===== src/rtl/mips_datapath_pc_fetch_pkg.sv =====
// Shared definitions for the PC / fetch-request stage: action encoding,
// fetch state constants and the reset vector.
package mips_datapath_pc_fetch_pkg;

    // PC action resolved in EX (existing datapath encoding)
    typedef enum logic [1:0] {
        ACT_INC      = 2'd0,
        ACT_BRANCH   = 2'd1,
        ACT_JUMP     = 2'd2,
        ACT_REGISTER = 2'd3
    } pc_action_t;

    // Fetch state: RUN fetches normally, PENDING waits to apply a latched redirect
    localparam int unsigned  STATE_W    = 1;
    localparam logic [0:0]   ST_RUN     = 1'b0;
    localparam logic [0:0]   ST_PENDING = 1'b1;

    localparam logic [31:0]  RESET_VECTOR = 32'h0040_0000;

endpackage


===== src/rtl/mips_datapath_pc_fetch_target.sv =====
// Combinational redirect-target mux for Branch / Jump / Register actions.
// Kept separate so a future branch-prediction check can reuse it.
module mips_datapath_pc_fetch_target
    import mips_datapath_pc_fetch_pkg::*;
(
    input  logic [1:0]  action,
    input  logic [31:0] ex_pc_inc,
    input  logic [31:0] ex_offset,
    input  logic [25:0] ex_target,
    input  logic [31:0] ex_register,
    output logic [31:0] target
);

    // Select the redirect address; Inc has no target, PC+4 is a harmless default
    always_comb begin
        target = ex_pc_inc;
        case (action)
            ACT_BRANCH:   target = ex_pc_inc + {ex_offset[29:0], 2'b00};
            ACT_JUMP:     target = {ex_pc_inc[31:28], ex_target, 2'b00};
            ACT_REGISTER: target = ex_register;
            default:      target = ex_pc_inc;
        endcase
    end

endmodule


===== src/rtl/mips_datapath_pc_fetch.sv =====
// PC register and fetch-request stage. Holds the fetch address across
// instruction-memory wait states and latches a redirect that arrives while
// a fetch is outstanding, applying it once memory completes.
module mips_datapath_pc_fetch
    import mips_datapath_pc_fetch_pkg::*;
(
    input  logic        clock,
    input  logic        reset,
    input  logic [1:0]  action,
    input  logic [31:0] ex_pc_inc,
    input  logic [31:0] ex_offset,
    input  logic [25:0] ex_target,
    input  logic [31:0] ex_register,
    input  logic        stall,
    input  logic        imem_ready,
    output logic [31:0] pc,
    output logic        pc_valid,
    output logic [31:0] pc_inc,
    output logic        flush
);

    logic [STATE_W-1:0] state;
    logic [31:0]        pending;
    logic [31:0]        target;
    logic               redirect;

    mips_datapath_pc_fetch_target u_target (
        .action      (action),
        .ex_pc_inc   (ex_pc_inc),
        .ex_offset   (ex_offset),
        .ex_target   (ex_target),
        .ex_register (ex_register),
        .target      (target)
    );

    // Redirect request, fetch handshake and squash of younger stages
    always_comb begin
        redirect = (action != ACT_INC);
        pc_valid = !reset;
        pc_inc   = pc + 32'd4;
        flush    = !reset && (redirect || ((state == ST_PENDING) && imem_ready));
    end

    // PC / pending-target update; pc only moves on an accepted fetch or reset
    always_ff @(posedge clock) begin
        if (reset) begin
            pc      <= RESET_VECTOR;
            state   <= ST_RUN;
            pending <= 32'd0;
        end else begin
            case (state)
                ST_RUN: begin
                    if (redirect) begin
                        if (imem_ready) begin
                            pc <= target;
                        end else begin
                            pending <= target;
                            state   <= ST_PENDING;
                        end
                    end else if (!stall && imem_ready) begin
                        pc <= pc + 32'd4;
                    end
                end
                ST_PENDING: begin
                    if (imem_ready) begin
                        pc    <= redirect ? target : pending;
                        state <= ST_RUN;
                    end else if (redirect) begin
                        pending <= target;
                    end
                end
                default: begin
                    state <= ST_RUN;
                end
            endcase
        end
    end

endmodule


===== config.mk =====
export PLATFORM = ihp-sg13g2
export DESIGN_NAME = mips_datapath_pc_fetch
export DESIGN_NICKNAME = d
export VERILOG_FILES = /design/src/rtl/mips_datapath_pc_fetch_pkg.sv /design/src/rtl/mips_datapath_pc_fetch_target.sv /design/src/rtl/mips_datapath_pc_fetch.sv
export SDC_FILE = /design/constraint.sdc
export NUM_CORES = 1
export LEC_CHECK = 0
export BUFFER_PORTS_ARGS = -buffer_cell sg13g2_buf_2
export CORE_MARGIN = 20
export CORE_UTILIZATION = 50
export DETAILED_ROUTE_END_ITERATION = 7
export PLACE_DENSITY_LB_ADDON = 0.1
export SYNTH_ARGS = -nofsm -noshare
export SYNTH_HDL_FRONTEND = slang
export SYNTH_SLANG_ARGS = --single-unit

===== constraint.sdc =====
create_clock -name clock -period 4.3 [get_ports clock]
set_input_delay 0.86 -clock clock [delete_from_list [all_inputs] [get_ports clock]]
set_output_delay 0.86 -clock clock [all_outputs]
set_load 0.01 [all_outputs]

# After elaboration in Yosys (flattened, before gate mapping)
# Cells that the tools add are included.
# W data, S select, Z words.
[word_totals]
register_bits = 65
input_bits = 128
out_inout_bits = 66
word_cells = 38
[classes]
addsub = 2
eq_ne = 9
muxes = 14
bitwise_logic = 1
reduce_logical = 9
[ops]
columns = ["op", "n"]
rows = [
  ["$mux W32", 8],
  ["$pmux W32 S2", 2],
  ["$pmux W32 S3", 1],
  ["$add A32 B3 Y32 const B", 1],
  ["$add A32 B32 Y32", 1],
  ["$ne A2 B2 Y1 const B", 4],
  ["$ne A3 B3 Y1 const B", 2],
  ["$reduce_and A3 Y1", 2],
  ["$eq A2 B2 Y1 const B", 2],
  ["$logic_and A1 B1 Y1", 3],
  ["$eq A2 B1 Y1 const B", 1],
  ["$logic_not A1 Y1", 2],
  ["$mux W1", 2],
  ["$pmux W1 S2", 1],
  ["$reduce_bool A2 Y1", 1],
  ["$logic_or A1 B1 Y1", 1],
  ["$not A1 Y1", 1],
]

# Depth between registers and ports, before layout
# Gate-level depths: netlist of the first run.
[logic_depth]
depth_word = 5
ltp_mapped = 17

# By module
# Synthesis of the first run repeated with hierarchy kept, for this count alone.
[unflattened]
cells_unflattened = 900
hier_area_um2 = 11871.1
[by_module_without_submodules]
columns = ["module", "n_inst", "cells_per_inst", "area_per_inst_um2"]
rows = [
  ["mips_datapath_pc_fetch", 1, 571, 7888.8],
  ["mips_datapath_pc_fetch_target", 1, 329, 3982.3],
]

# Worst setup path before layout of the first run
# OpenSTA, ideal clock, no wires.
[synth_path]
path_kind = "register -> output"
start = "reg pc[2]"
end = "out pc_inc[31]"
arrival_time_ps = 1873
required_time_ps = 3440
slack_ps = 1567
path_stages_with_launch = 15
path_buffers = 5
cell_sequence = "dfrbpq_1 buf_8 and3_1 buf_8 nand4_1 nor3_2 and3_1 buf_8 and3_1 and2_2 buf_8 and3_1 buf_8 nand3_1 xnor2_1"
[synth_via]
elab_chain_cells = 1
[synth_lines]
columns = ["element", "line_no", "source"]
rows = [
  ["from (decl)", "mips_datapath_pc_fetch.sv:16", "output logic [31:0] pc,"],
  ["from (signal assigned)", "mips_datapath_pc_fetch.sv:55", "pc <= target;"],
  ["from (signal assigned)", "mips_datapath_pc_fetch.sv:61", "pc <= pc + 32'd4;"],
  ["from (signal assigned)", "mips_datapath_pc_fetch.sv:66", "pc <= redirect ? target : pending;"],
  ["$add A32 B3 Y32", "mips_datapath_pc_fetch.sv:40", "pc_inc = pc + 32'd4;"],
  ["to (decl)", "mips_datapath_pc_fetch.sv:18", "output logic [31:0] pc_inc,"],
]
# No other way between the ends.

# Worst setup path in the final report of the first run
# Same ends and word-level chain as after synthesis.

==> results.py, run 1 <==
metrics = {
    "setup_path": {
        "cp_max_fo": 7,
        "startpoint_type": "flop",
        "endpoint_kind": "primary output",
        "crit_type": "reg2out",
        "worstPathRequired_ns": 3.44,
        "crit_arrival_ns": 2.45,
    },
    "sta": {
        "tightest_slew_ns": 0.340,
        "rsz0062_at_grt": "false",
        "final-hold-violation-count": 0,
        "fin_skew_ns": 0.00656,
        "drv_fanout": 1,
        "min_period_ns": 3.31,
        "drv_slew": 0,
        "finalCritPeriodShare_pct": 76.9,
        "setup-tns-final_ns": 0,
        "report.final.setup_viol": 0,
        "slew_headroom_pct": 86.4,
        "fmax_mhz": 302,
        "fin_ws_ns": 0.992,
    },
    "layout": {
        "final_cell_mix": "buf_2, nor2_1, o21ai_1",
        "drive_above_1_share_pct": 18.9,
        "mostFrequentLayoutCell": "buf_2",
        "nets": 1225,
        "area_delta_synth_final_pct": 23.9,
        "layout.cells.non_filler": 1110,
        "n_fill_cell": 1188,
        "num_antenna_cells": 0,
    },
    "grt": {
        "grt-ovfl-total": 0,
        "grt_pass1_wl_mm": 42.7,
        "grt_usage_pct": 10.2,
        "first_global_vias": 6504,
        "grt_max_degree": 17,
        "antenna_found_initial": 0,
    },
    "detailed_routing": {
        "drt-initial-drc-count": 329,
        "drc": 0,
        "highest_layer": "Metal5",
        "ant_nets": 0,
        "vias": 6400,
        "vias_per_cell": 5.77,
        "metal2Wirelength_mm": 14.4,
        "dr_wl_metal4_um": 503,
        "routed_wl_mm": 27.7,
        "wl_per_cell_um": 24.9,
        "firstDrtPassIters": 4,
        "metal3_length_mm": 12.8,
    },
    "clock_tree": {
        "insertion_delay_ns": 0.29,
        "cts_sinks": 65,
        "path_clk_slew_ns": 0.03,
        "tritoncts.num_buffers": 17,
        "cts.repair.resized": 0,
        "cts_hold_buf": 0,
        "cts_tree": "built",
        "htree_num_levels": 4,
        "cts_buffer_depth": 2,
        "postCtsSetupBuffers": 0,
        "clockRootBuffer": "buf_8",
    },
    "status": {
        "violations": "fanout limit",
        "status": "complete, but fails checks",
    },
    "place": {
        "gp_congestion": 0.550,
        "dp_hpwl_mm": 23.0,
        "dpl.cell_count": 1078,
        "io_buffers": 191,
        "pre_cts_ws_ns": 1.27,
    },
    "synth": {
        "seq_area_frac_synth_pct": 28.6,
        "synth_cell_types": 33,
        "synth_area_um2": 11100,
        "synth.ff_latch_count": 65,
        "syn_avg_cell_area_um2": 13.0,
        "synth-main-ff-cell": "dfrbpq_1",
        "postSynthCellCount": 855,
        "yosys_warnings": 1,
    },
    "floorplan": {
        "io_pins": 194,
        "rows": 38,
        "die_w_um": 189,
        "dieArea_um2": 35800,
        "num_tap_cells": 0,
        "core_area_um2": 21400,
        "die_height_um": 189,
        "start_util_pct": 52.1,
    },
    "pwr": {
        "powerDensity_nw_per_um2": 151,
        "vdd_drop_max_v": 0.00424,
        "p_leak_uw": 0.540,
    },
    "run": {
        "maxCapViolCount": 0,
    },
    "worst_hold_path": {
        "min_path_type": "reg2reg",
    },
}
## worst max-delay path, stage by stage, from the launching register on
cell and delay (ns):
dfrbpq_1 0.25, and3_1 0.22, nand4_1 0.30, nor3_2 0.26, and3_1 0.25, and3_1 0.17, and2_2 0.15, and3_1 0.20
nand3_1 0.12, xnor2_1 0.13, buf_2 0.12
## synth_stat cells, drive strengths merged, types with 14 or more instances
cell / n / area share [%]
nor2: 94 / 6.1
o21ai: 91 / 7.4
buf: 89 / 7.0
nand2: 80 / 5.2
a21oi: 77 / 6.3
dfrbpq: 65 / 29
xnor2: 47 / 6.1
and2: 41 / 3.4
xor2: 36 / 4.7
a22oi: 28 / 2.7
nor3: 28 / 2.3
a21o: 21 / 2.4
a221oi: 20 / 2.6
inv: 20 / 0.98
mux2: 20 / 3.3
nand3: 20 / 1.6
nand2b: 14 / 1.1
## flip-flops by register name, indices dropped and copies added, names as in the netlist
register / count
pc: 32
pending: 32
state: 1
## worst paths after layout
kind	startpoint	end	slack, ns	cells after the start
setup reg to reg	pc[2]$_SDFFE_PP0P_	pc[31]$_SDFFE_PP0P_	1.88	11
setup / recovery	pc[2]$_SDFFE_PP0P_	pc_inc[31]	0.99	10
hold reg to reg	pending[20]$_SDFFE_PP0P_	pending[20]$_SDFFE_PP0P_	0.30	2
hold / removal	pending[20]$_SDFFE_PP0P_	pending[20]$_SDFFE_PP0P_	0.30	2
## stage by stage
stage / hold slack, ns / cell area, um2 / total power (uW) / util (%)
final: 0.304 / 13800 / 2080 / 64.6
after global routing: 0.309 / 13800 / 2170 / 64.6
after CTS: 0.303 / 13800 / 2090 / 64.6
after detailed placement: 0.294 / 13000 / 1290 / 60.7
after global placement: 0.290 / 13000 / 1290 / 60.7
after floorplan: 0.277 / 11600 / 1150 / -
## layer usage
metal / vias up / global-route usage, %
Metal3: 97 / 17.0
Metal5: - / 0
Metal4: 4 / 0
Metal1: 3435 / -
Metal2: 2864 / 24.8
## layout make-up
class / instances / area [um2] / area share, %
clock buffer: 17 / 749 / 5.43
clock inverter: 15 / 81.6 / 0.591
inverter: 20 / 109 / 0.788
multi-input combinational: 680 / 7070 / 51.2
sequential: 65 / 3180 / 23.1
tie: 65 / 472 / 3.42
timing repair buffer: 248 / 2150 / 15.5
## power breakdown
part           internal [uW]  switching, uW
sequential               872           28.0
combinational            172            215
clock                    566            231
## kinds of logic after synthesis
family	share of synthesized area, %
buffers and inverters	7.93
other	0.0652
muxes	5.65
DFF	28.6
xor gates and xnor gates	10.8
AOI/OAI and AO/OA	21.4
and+or+nand+nor	25.5
Power figures use the tool's default switching activity.
==> inputs of run 2 (changes only) <==
==> constraint.sdc (replaced) <==
create_clock -name clock -period 3.12 [get_ports clock]
set_input_delay 0.624 -clock clock [delete_from_list [all_inputs] [get_ports clock]]
set_output_delay 0.624 -clock clock [all_outputs]
set_load 0.01 [all_outputs]
==> run 2 against run 1 <==
Compared with the run above: the run still ends with fanout limit unresolved; sequential share of layout area fell by 0.093 points; total power up 38%; critical path type unchanged; count of clock-buffer cells in the layout stayed put; final cell count up 0.63%; sequential power grew 38%; clock power is 38% higher; non-clock buffer count rose by 7; highest routed layer is now Metal4; worst hold slack got worse by 0.0021 ns; utilization grew 0.26 points; register-to-register slack got worse by 1.0 ns.
==> results.py, run 2 (synthesis results as in run 1) <==
metrics = {
    "setup_path": {
        "endpoint_kind": "primary output",
        "cp_max_fo": 7,
        "cpPeakStageDelay_ns": 0.25,
        "crit_chain": "and3_1 -> nand4_1 -> buf_2 -> nor3_2 -> and3_1 -> and3_1 -> and2_2 -> and3_1 -> nand3_1 -> xnor2_1 -> buf_2",
        "worstPathRequired_ns": 2.50,
        "crit_arrival_ns": 2.27,
        "r2r_end": "pc[31]$_SDFFE_PP0P_",
        "crit_type": "reg2out",
        "reg2regPathDepth": 12,
        "crit_top_cell": "and3_1",
        "cp_slowest_cell": "dfrbpq_1",
        "startpoint_type": "flop",
        "r2r_start": "pc[2]$_SDFFE_PP0P_",
        "r2r_slack_ns": 0.85,
    },
    "floorplan": {
        "rows": 38,
        "die_w_um": 189,
        "die_height_um": 189,
        "start_util_pct": 52.1,
        "io_pins": 194,
        "core_area_um2": 21400,
        "dieArea_um2": 35800,
        "num_tap_cells": 0,
    },
    "sta": {
        "rsz0062_at_grt": "false",
        "fmax_mhz": 345,
        "min_period_ns": 2.90,
        "drv_slew": 0,
        "slew_headroom_pct": 85.7,
        "report.final.setup_viol": 0,
        "finalCritPeriodShare_pct": 92.8,
        "setup-tns-final_ns": 0,
        "fin_skew_ns": 0.00587,
        "drv_fanout": 1,
        "tightest_slew_ns": 0.358,
        "final-hold-violation-count": 0,
    },
    "grt": {
        "antenna_found_initial": 0,
        "grt_usage_pct": 10.3,
        "grt_pass1_wl_mm": 42.8,
        "grt-ovfl-total": 0,
        "grt_max_degree": 17,
        "first_global_vias": 6548,
    },
    "clock_tree": {
        "clockRootBuffer": "buf_8",
        "path_clk_slew_ns": 0.03,
        "cts_tree": "built",
        "postCtsSetupBuffers": 0,
        "cts_buffer_depth": 2,
        "cts.repair.resized": 0,
        "htree_num_levels": 4,
        "insertion_delay_ns": 0.29,
        "cts_hold_buf": 0,
        "tritoncts.num_buffers": 17,
        "cts_sinks": 65,
    },
    "place": {
        "dp_hpwl_mm": 23.2,
        "io_buffers": 191,
        "gp_congestion": 0.556,
    },
    "status": {
        "violations": "fanout limit",
        "status": "complete, but fails checks",
    },
    "layout": {
        "reg_top3": "pc (32), pending (32), state (1)",
        "multi_input_area_um2": 7070,
        "nets": 1232,
        "mostFrequentLayoutCell": "buf_2",
        "area_delta_synth_final_pct": 24.4,
        "drive_above_1_share_pct": 19.1,
        "n_fill_cell": 1172,
        "final_cell_mix": "buf_2, nor2_1, o21ai_1",
        "num_antenna_cells": 0,
        "seq_area_um2": 3180,
    },
    "detailed_routing": {
        "drc": 0,
        "metal2Wirelength_mm": 14.6,
        "vias": 6380,
        "firstDrtPassIters": 4,
        "ant_nets": 0,
        "routed_wl_mm": 27.8,
        "vias_per_cell": 5.71,
        "metal3_length_mm": 12.8,
        "highest_layer": "Metal4",
        "wl_per_cell_um": 24.8,
        "drt-initial-drc-count": 267,
        "dr_wl_metal4_um": 398,
    },
    "worst_hold_path": {
        "worstHoldEndpoint": "pending[19]$_SDFFE_PP0P_",
        "holdCritStartpoint": "pending[19]$_SDFFE_PP0P_",
        "holdPathStages": 2,
        "min_path_type": "reg2reg",
    },
    "pwr": {
        "p_leak_uw": 0.542,
        "powerDensity_nw_per_um2": 207,
        "power_uw": 2880,
        "vdd_drop_max_v": 0.00848,
    },
    "run": {
        "maxCapViolCount": 0,
    },
}
## run 2: report_power, final
group	total (uW)	switching, uW	internal, uW
Combinational	535	296	239
Clock	1100	320	780
Sequential	1240	38.6	1200
Total	2880	655	2220
## run 2: how the worst max path moves through the flow
stage | startpoint | end | slack [ns] | depth (start not counted)
floorplan | pc[2]$_SDFFE_PP0P_ | pc_inc[31] | 0.62 | 14
global route | pc[2]$_SDFFE_PP0P_ | pc_inc[31] | 0.01 | 11
finish | pc[2]$_SDFFE_PP0P_ | pc_inc[31] | 0.22 | 11
detailed placement | ex_pc_inc[11] | pc[29]$_SDFFE_PP0P_ | 0.42 | 13
global placement | ex_pc_inc[11] | pc[29]$_SDFFE_PP0P_ | 0.41 | 13
CTS | pc[2]$_SDFFE_PP0P_ | pc_inc[31] | 0.10 | 10
## run 2: per-stage QoR
step	setup slack (ns)	hold WS [ns]	util, %	area, um2	instances
6_report	0.224	0.302	64.9	13900	1117
5_1_grt	0.0131	0.310	64.9	13900	1117
4_1_cts	0.105	0.301	64.7	13800	1113
3_5_place_dp	0.415	0.292	60.8	13000	1081
3_3_place_gp	0.406	0.287	60.8	13000	1081
2_1_floorplan	0.623	0.277	-	11600	919
## run 2: critical path, delay by kind of cell, from the launching register on
kind | cells | cell delay, ns
buf+inv | 2 | 0.24
xor+xnor | 1 | 0.13
flops | 1 | 0.25
simple gates | 8 | 1.36
## run 2: cell type report
cell class	count	area share (%)
flip-flops and latches	65	23.0
clock buffers	17	5.41
multi-input cells	680	51.0
inverters	20	0.785
repair buffers	255	15.9
tie cells	65	3.40
clock inverters	15	0.589
## run 2: layer usage
layer / vias up / global-route usage, %
Metal1: 3451 / -
Metal5: - / 0
Metal4: 0 / 0
Metal3: 90 / 17.2
Metal2: 2839 / 24.7
==> inputs of run 3 (changes only) <==
--- a/config.mk
+++ b/config.mk
@@ -5,11 +5,13 @@
 export SDC_FILE = /design/constraint.sdc
 export NUM_CORES = 1
 export LEC_CHECK = 0
+export ABC_AREA = 1
 export BUFFER_PORTS_ARGS = -buffer_cell sg13g2_buf_2
 export CORE_MARGIN = 20
 export CORE_UTILIZATION = 50
 export DETAILED_ROUTE_END_ITERATION = 7
 export PLACE_DENSITY_LB_ADDON = 0.1
+export SETUP_SLACK_MARGIN = 0.4
 export SYNTH_ARGS = -nofsm -noshare
 export SYNTH_HDL_FRONTEND = slang
 export SYNTH_SLANG_ARGS = --single-unit
==> run 3 against run 2 <==
Compared with the run above: the run ends with fanout limit, setup timing unresolved; synthesized area down 17%; critical endpoint is now pc_inc[16]; design area up 13%; global-route usage up 4.0 points; clock skew about the same; largest power group unchanged; setup slack worse by 1.1 ns; utilization up 23 points; highest routed layer is now Metal5; non-clock buffer count up 376; sequential power about the same.
==> results.py, run 3 <==
metrics = {
    "sta": {
        "tightest_slew_ns": 0.465,
        "drv_slew": 0,
        "fin_skew_ns": 0.00618,
        "slew_headroom_pct": 81.4,
        "min_period_ns": 4.00,
        "fin_ws_ns": -0.884,
        "holdWs_ns": 0.337,
        "report.final.setup_viol": 45,
        "drv_fanout": 1,
        "finalCritPeriodShare_pct": 128,
        "final-hold-violation-count": 0,
        "rsz0062_at_grt": "true",
        "fmax_mhz": 250,
    },
    "run": {
        "maxCapViolCount": 0,
    },
    "grt": {
        "grt_max_degree": 17,
        "first_global_vias": 7354,
        "antenna_found_initial": 0,
        "grt_usage_pct": 14.3,
        "grt_pass1_wl_mm": 49.9,
        "grt-ovfl-total": 0,
    },
    "clock_tree": {
        "tritoncts.num_buffers": 17,
        "insertion_delay_ns": 0.34,
        "cts_tree": "built",
        "cts_sinks": 65,
        "clockRootBuffer": "buf_4",
        "path_clk_slew_ns": 0.03,
        "cts_hold_buf": 0,
        "cts_buffer_depth": 2,
        "htree_num_levels": 4,
    },
    "layout": {
        "seq_area_um2": 3190,
        "nets": 1553,
        "area_delta_synth_final_pct": 70.6,
        "reg_top3": "pc (32), pending (32), state (1)",
        "layout.cells.non_filler": 1438,
        "num_antenna_cells": 0,
        "final_cell_mix": "buf_1, buf_2, inv_1",
        "multi_input_area_um2": 5620,
        "n_fill_cell": 578,
        "mostFrequentLayoutCell": "buf_1",
        "final_core_util_pct": 87.6,
        "drive_above_1_share_pct": 29.5,
    },
    "setup_path": {
        "crit_top_cell": "buf_1",
        "cp_slowest_cell": "dfrbpq_2",
        "crit_arrival_ns": 3.38,
        "cpPeakStageDelay_ns": 0.20,
        "worstPathRequired_ns": 2.50,
        "cp_max_fo": 2,
        "endpoint_kind": "primary output",
        "startpoint_type": "flop",
        "crit_type": "reg2out",
    },
    "floorplan": {
        "dieArea_um2": 30800,
        "die_height_um": 176,
        "die_w_um": 176,
        "io_pins": 194,
        "rows": 35,
        "num_tap_cells": 0,
        "core_area_um2": 17900,
        "start_util_pct": 51.3,
    },
    "synth": {
        "synth_compound_area_share_pct": 25.7,
        "synth_commonest_cells": "nand2_1, a21oi_1, inv_1",
        "synth.ff_latch_count": 65,
        "yosysMostFrequentCell": "nand2_1",
        "synth_cell_types": 30,
        "synth_area_um2": 9190,
        "postSynthCellCount": 747,
        "synth_top_area_share_pct": 34.6,
        "yosys_warnings": 1,
        "synthSimpleGateAreaFrac_pct": 25.1,
        "seq_area_frac_synth_pct": 34.6,
        "synth_area_leaders": "dfrbpq_1, a21oi_1, nand2_1",
        "yosys-mux-area-fraction_pct": 0,
        "synth_xor_area_share_pct": 5.68,
        "synth_comb_area_leader": "compound AO/OA/AOI/OAI gates",
        "synth-main-ff-cell": "dfrbpq_1",
        "syn_avg_cell_area_um2": 12.3,
        "synth_largest_area_cell": "dfrbpq_1",
    },
    "detailed_routing": {
        "vias_per_cell": 6.09,
        "dr_wl_metal4_mm": 7.83,
        "highest_layer": "Metal5",
        "ant_nets": 0,
        "drc": 0,
        "metal2Wirelength_mm": 18.5,
        "routed_wl_mm": 40.8,
        "drt-initial-drc-count": 1017,
        "firstDrtPassIters": 5,
        "vias": 8760,
        "metal3_length_mm": 14.3,
        "wl_per_cell_um": 28.4,
    },
    "worst_hold_path": {
        "min_path_type": "reg2reg",
    },
    "pwr": {
        "powerDensity_nw_per_um2": 169,
        "p_leak_uw": 0.290,
        "vdd_drop_max_v": 0.00769,
    },
    "place": {
        "pre_cts_ws_ns": -0.0504,
        "dp_hpwl_mm": 20.5,
        "io_buffers": 191,
        "gp_congestion": 0.567,
        "dpl.cell_count": 1044,
    },
    "status": {
        "status": "complete, but fails checks",
        "violations": "fanout limit, setup timing",
    },
}
[run 3: layout make-up]
type                    count  share of cell area (%)
clock buffers              17                    2.50
clock inverters            15                   0.521
inverters                  97                    3.53
multi-input cells         548                    35.8
flip-flops and latches     65                    20.3
tie cells                  65                    3.01
repair buffers            631                    34.3
[run 3: timing repair]
action / CTS / global route
endpoints found under the setup margin: 21 / 64
gates resized for setup: 25 / 154
cloned: 0 / 0
setup buffers: 289 / 73
endpoints found under the hold margin: 0 / 0
pin swaps: 18 / 50
[run 3: cells by family after synthesis]
group | count (synthesis)
AOI/OAI and AO/OA | 237
xor gates and xnor gates | 36
buffers and inverters | 133
DFF | 65
other | 1
and+or+nand+nor | 275
[run 3: metal layers]
layer   GRT usage (%)  vias up
Metal5              0        -
Metal4           4.43       60
Metal3           18.4      907
Metal2           37.1     3929
Metal1              -     3864
[run 3: stage by stage]
step | cell area, um2 | setup TNS (ns) | power, uW
5_1_grt | 15700 | -25.69 | 2720
2_1_floorplan | 9700 | 0 | 1510
4_1_cts | 14500 | -2.31 | 2470
3_5_place_dp | 11700 | -0.206 | 1710
3_3_place_gp | 11700 | -0.0833 | 1700
6_report | 15700 | -18.05 | 2650
[run 3: critical path: cells and delay by family (launching register included)]
family	cells	cell delay (ns)
buffers and inverters	26	1.72
AND/OR/NAND/NOR	12	1.00
flip-flops	1	0.20
XOR/XNOR	1	0.11
[run 3: worst paths after layout]
path                                  from  cells past startpoint  slack, ns                  endpoint
setup reg to reg        pc[3]$_SDFFE_PP0P_                     44      -0.74       pc[26]$_SDFFE_PP0P_
hold / removal    pending[27]$_SDFFE_PP0P_                      2       0.34  pending[27]$_SDFFE_PP0P_
hold reg to reg   pending[27]$_SDFFE_PP0P_                      2       0.34  pending[27]$_SDFFE_PP0P_
setup / recovery        pc[3]$_SDFFE_PP0P_                     39      -0.88                pc_inc[16]
[run 3: power breakdown]
group,internal (uW),total (uW),switching (uW)
logic,306,713,407
registers,1210,1240,34.6
clock network,401,692,291
